`src/rtl/ddr3_chk_pkg.sv`:
```
// Shared types and constants for the DDR3 pattern writer/checker.
// Holds the FSM states, pattern mode encodings and the PRBS16 definition.
package ddr3_chk_pkg;

    typedef enum logic [2:0] {
        StIdle,
        StWrite,
        StWaitRd,
        StRead,
        StDrain,
        StDone
    } chk_state_e;

    localparam logic MODE_CNT  = 1'b0;
    localparam logic MODE_PRBS = 1'b1;

    // x^16+x^14+x^13+x^11+1 as a right-shifting Fibonacci LFSR: feedback from bits 0,2,3,5
    localparam logic [15:0] PRBS_TAPS    = 16'h002D;
    localparam logic [15:0] DEFAULT_SEED = 16'hACE1;

    function automatic logic [15:0] prbs16_next(input logic [15:0] s);
        return {^(s & PRBS_TAPS), s[15:1]};
    endfunction

endpackage

```
`src/rtl/ddr3_pat_gen.sv`:
```
// Pattern word generator: incrementing counter or PRBS16, reloaded per frame.
// Two instances (write side and read side) produce identical sequences.
module ddr3_pat_gen import ddr3_chk_pkg::*; #(
    parameter int unsigned DATA_W = 16,
    parameter logic [15:0] SEED   = DEFAULT_SEED
) (
    input  logic              clk,
    input  logic              rst,
    input  logic              load,
    input  logic [DATA_W-1:0] seed,
    input  logic              mode,
    input  logic              adv,
    output logic [DATA_W-1:0] word
);

    logic [DATA_W-1:0] cnt_q;
    logic [15:0]       lfsr_q;
    logic [15:0]       lfsr_seed;

    // An all-zero LFSR would lock up, so fall back to the default seed
    assign lfsr_seed = (16'(seed) == 16'h0000) ? SEED : 16'(seed);

    always_ff @(posedge clk or posedge rst) begin
        if (rst) begin
            cnt_q  <= '0;
            lfsr_q <= SEED;
        end else if (load) begin
            cnt_q  <= seed;
            lfsr_q <= lfsr_seed;
        end else if (adv) begin
            cnt_q  <= cnt_q + DATA_W'(1);
            lfsr_q <= prbs16_next(lfsr_q);
        end
    end

    assign word = (mode == MODE_PRBS) ? DATA_W'(lfsr_q) : cnt_q;

endmodule

```
`config.mk`:
```
export PLATFORM = asap7
export DESIGN_NAME = ddr3_pat_gen
export DESIGN_NICKNAME = d
export VERILOG_FILES = /design/src/rtl/ddr3_chk_pkg.sv /design/src/rtl/ddr3_pat_gen.sv
export SDC_FILE = /design/constraint.sdc
export NUM_CORES = 1
export LEC_CHECK = 0
export BUFFER_PORTS_ARGS = -buffer_cell BUFx2_ASAP7_75t_R
export CELL_PAD_IN_SITES_DETAIL_PLACEMENT = 2
export CELL_PAD_IN_SITES_GLOBAL_PLACEMENT = 2
export CORE_AREA = 1 1 9.9 10.1
export CORNER = BC
export CTS_CLUSTER_SIZE = 30
export DETAILED_ROUTE_END_ITERATION = 10
export DIE_AREA = 0 0 10.9 11.1
export PLACE_DENSITY = 0.84
export SKIP_CTS_REPAIR_TIMING = 1
export SLEW_MARGIN = 0
export SYNTH_ARGS = -nofsm -noshare
export SYNTH_HDL_FRONTEND = slang
export SYNTH_SLANG_ARGS = --single-unit
```
`constraint.sdc`:
```
# times in ps, capacitances in fF
create_clock -name clk -period 470 [get_ports clk]
set_input_delay 94 -clock clk [delete_from_list [all_inputs] [get_ports clk]]
set_output_delay 94 -clock clk [all_outputs]
set_load 1 [all_outputs]
```
==> flow_summary.toml <==
[timing]
tightest_slew_ps = 163.1
fmaxAchievable_mhz = 3312
setup_viol = 0
fin_crit_sh_pct = 64.25
slew_violations = 0
maxSlewHeadroom_pct = 49.04
finClkSkew_ps = 2.750
period_needed_ps = 302.0
hold_viol = 0
tns_ps = 0
whs_ps = 52.09
rsz0062_at_grt = "false"

[power]
power_uw = 254.1
ir_drop_mv = 1.145
power.density_nw_per_um2 = 6818
p_leak_uw = 0.01813

[detailed_routing]
m2_length_um = 254
top_layer = "M5"
route.m4.wl_um = 30
drt-pass1-iter-count = 3
dr.first_iter.drc_count = 36
antenna_left = 0
drc = 0
routed_wl_um = 687
dr_wl_m3_um = 374
vias_per_cell = 6.336
vias = 2262
wl_per_cell_um = 1.924

[hold_path]
timing.hold.worst.class = "reg -> reg"

[clock_tree]
htree_levels = 2
clkTransAtPathRegs_ps = 21
cts_sinks = 32
clock_path_buffers = 2
cts_buffers = 5
clock_latency_ps = 37
cts_root_buf = "BUFx2"
cts_tree = "built"

[logic_synthesis]
synth.area.top_cells = "DFFASRHQNx1 (38%), NAND2x1 (7.2%), OA21x2 (7.1%), OAI21x1 (6.3%), XNOR2x2 (5.6%)"
synth_flop_cell = "DFFASRHQNx1"
synthTopCellsByCount = "DFFASRHQNx1 (32), NAND2x1 (26), OA21x2 (22)"
syn-cell-area_um2 = 31.60
synth.yosys.warnings = 1
syn_area_per_cell_um2 = 0.1386
yosysSeqAreaShare_pct = 38.39
ys_async_sr_fraction_pct = 100.0
yosysMostFrequentCell = "DFFASRHQNx1"
yosys.area.top_type_share_pct = 38.39
synth.largest_area_cell = "DFFASRHQNx1"
ys_ff_latch = 32
synth.distinct_cells = 25
synthCells = 228

[outcome]
status = "finished, final reports clean"

[global_route]
grt_overflow_total = 0
grt_max_degree = 41
grt_pass1_vias = 2328
track_usage_pct = 7.203
grt_pass1_wl_um = 1110

[critical_path]
r2r_setup_slack_ps = 259
cp-start-kind = "primary input"
critPathMaxFanout = 32
slowest_stage = "BUFx2"
crit_arrival_ps = 208
critPathKind = "in -> out"
crit_required_ps = 376
cp.buffers_inverters = 2
path_common_cell = "BUFx2"
path_cells = "BUFx2 > NAND2x1 > OA21x2 > BUFx2"
cpLargestDelayFamily = "buffers and inverters"
slowest_delay_ps = 37
crit_path_end_kind = "output pin"

[floorplanning]
ios = 37
rows = 33
die_width_um = 10.90
die_area_um2 = 121.0
dieHeight_um = 11.10
initial_core_util_pct = 40.04
core_area_um2 = 78.91

[final_layout]
utilization_pct = 47.23
layout.nets = 311
antenna_cells = 0
drive_above_1_share_pct = 38.14
syn2layout_area_growth_pct = 17.95
fill_cells = 530

[placed_design]
place_congestion = 0.5511
port_buffers = 36
hpwlAfterDp_um = 520.4

[job]
cap_violations = 0
path summary, 6_finish.rpt:
kind | depth (start not counted) | endpoint | start
setup / recovery | 4 | word[13] | mode
hold / removal | 1 | lfsr_q[15] | lfsr_q[15]
setup reg to reg | 4 | cnt_q[15] | cnt_q[0]
hold reg to reg | 1 | lfsr_q[15] | lfsr_q[15]
max in group asynchronous | 3 | lfsr_q[0] | rst
min in group asynchronous | 2 | cnt_q[13] | rst
registers in the layout, indices dropped and copies added (netlist names):
signal  count
lfsr_q     16
cnt_q      16
cells in the final DEF, fill, tap and decap left out, drive strengths merged:
cell and count:
BUF 46, OR4 11, AOI21 5, OR2 6, NAND2 26, OA211 2, OR5 6, OAI21 17
XNOR2 15, OA31 1, OR3 8, DFFASRHQN 32, AO21 11, AND3 4, OA21 22, AOI211 2
INV 21, NOR2 2, OA22 5, TIEHI 32, AND2 15, AO31 2
layer usage:
metal  vias up  GRT usage (%)
M1         865              -
M3          82          16.27
M7           -              0
M5           0          2.330
M2        1287          14.32
M6           0              0
M4          28          1.774
final cells by class:
type | count | area [um2] | area share [%]
Tie cell | 32 | 1.400 | 3.756
Tap cell | 66 | 1.925 | 5.164
Clock buffer | 8 | 0.6853 | 1.839
Multi-Input combinational cell | 160 | 17.41 | 46.71
Sequential cell | 32 | 12.13 | 32.55
Inverter | 21 | 0.9185 | 2.465
Timing Repair Buffer | 38 | 2.799 | 7.512
logic make-up after synthesis:
logic type | share of synthesized area, %
buffers and inverters | 6.368
AOI/OAI and AO/OA | 24.60
and+or+nand+nor | 22.70
DFF | 38.39
other | 0.1384
xor gates and xnor gates | 7.799
report_power, final:
group | internal (uW) | switching [uW]
sequential | 96.2 | 13.8
clock | 29.2 | 34.1
combinational | 43.7 | 37.0
total | 169 | 85.0
metrics by stage:
stage,area [um2],setup WS (ps),instances
2_1_floorplan,32.95,210.3,259
3_3_place_gp,36.58,157.1,349
3_5_place_dp,36.58,156.2,349
4_1_cts,37.27,174.1,357
5_1_grt,37.27,169.3,357
6_report,37.27,168.0,357
No activity file was read; power rests on OpenSTA's default activity.
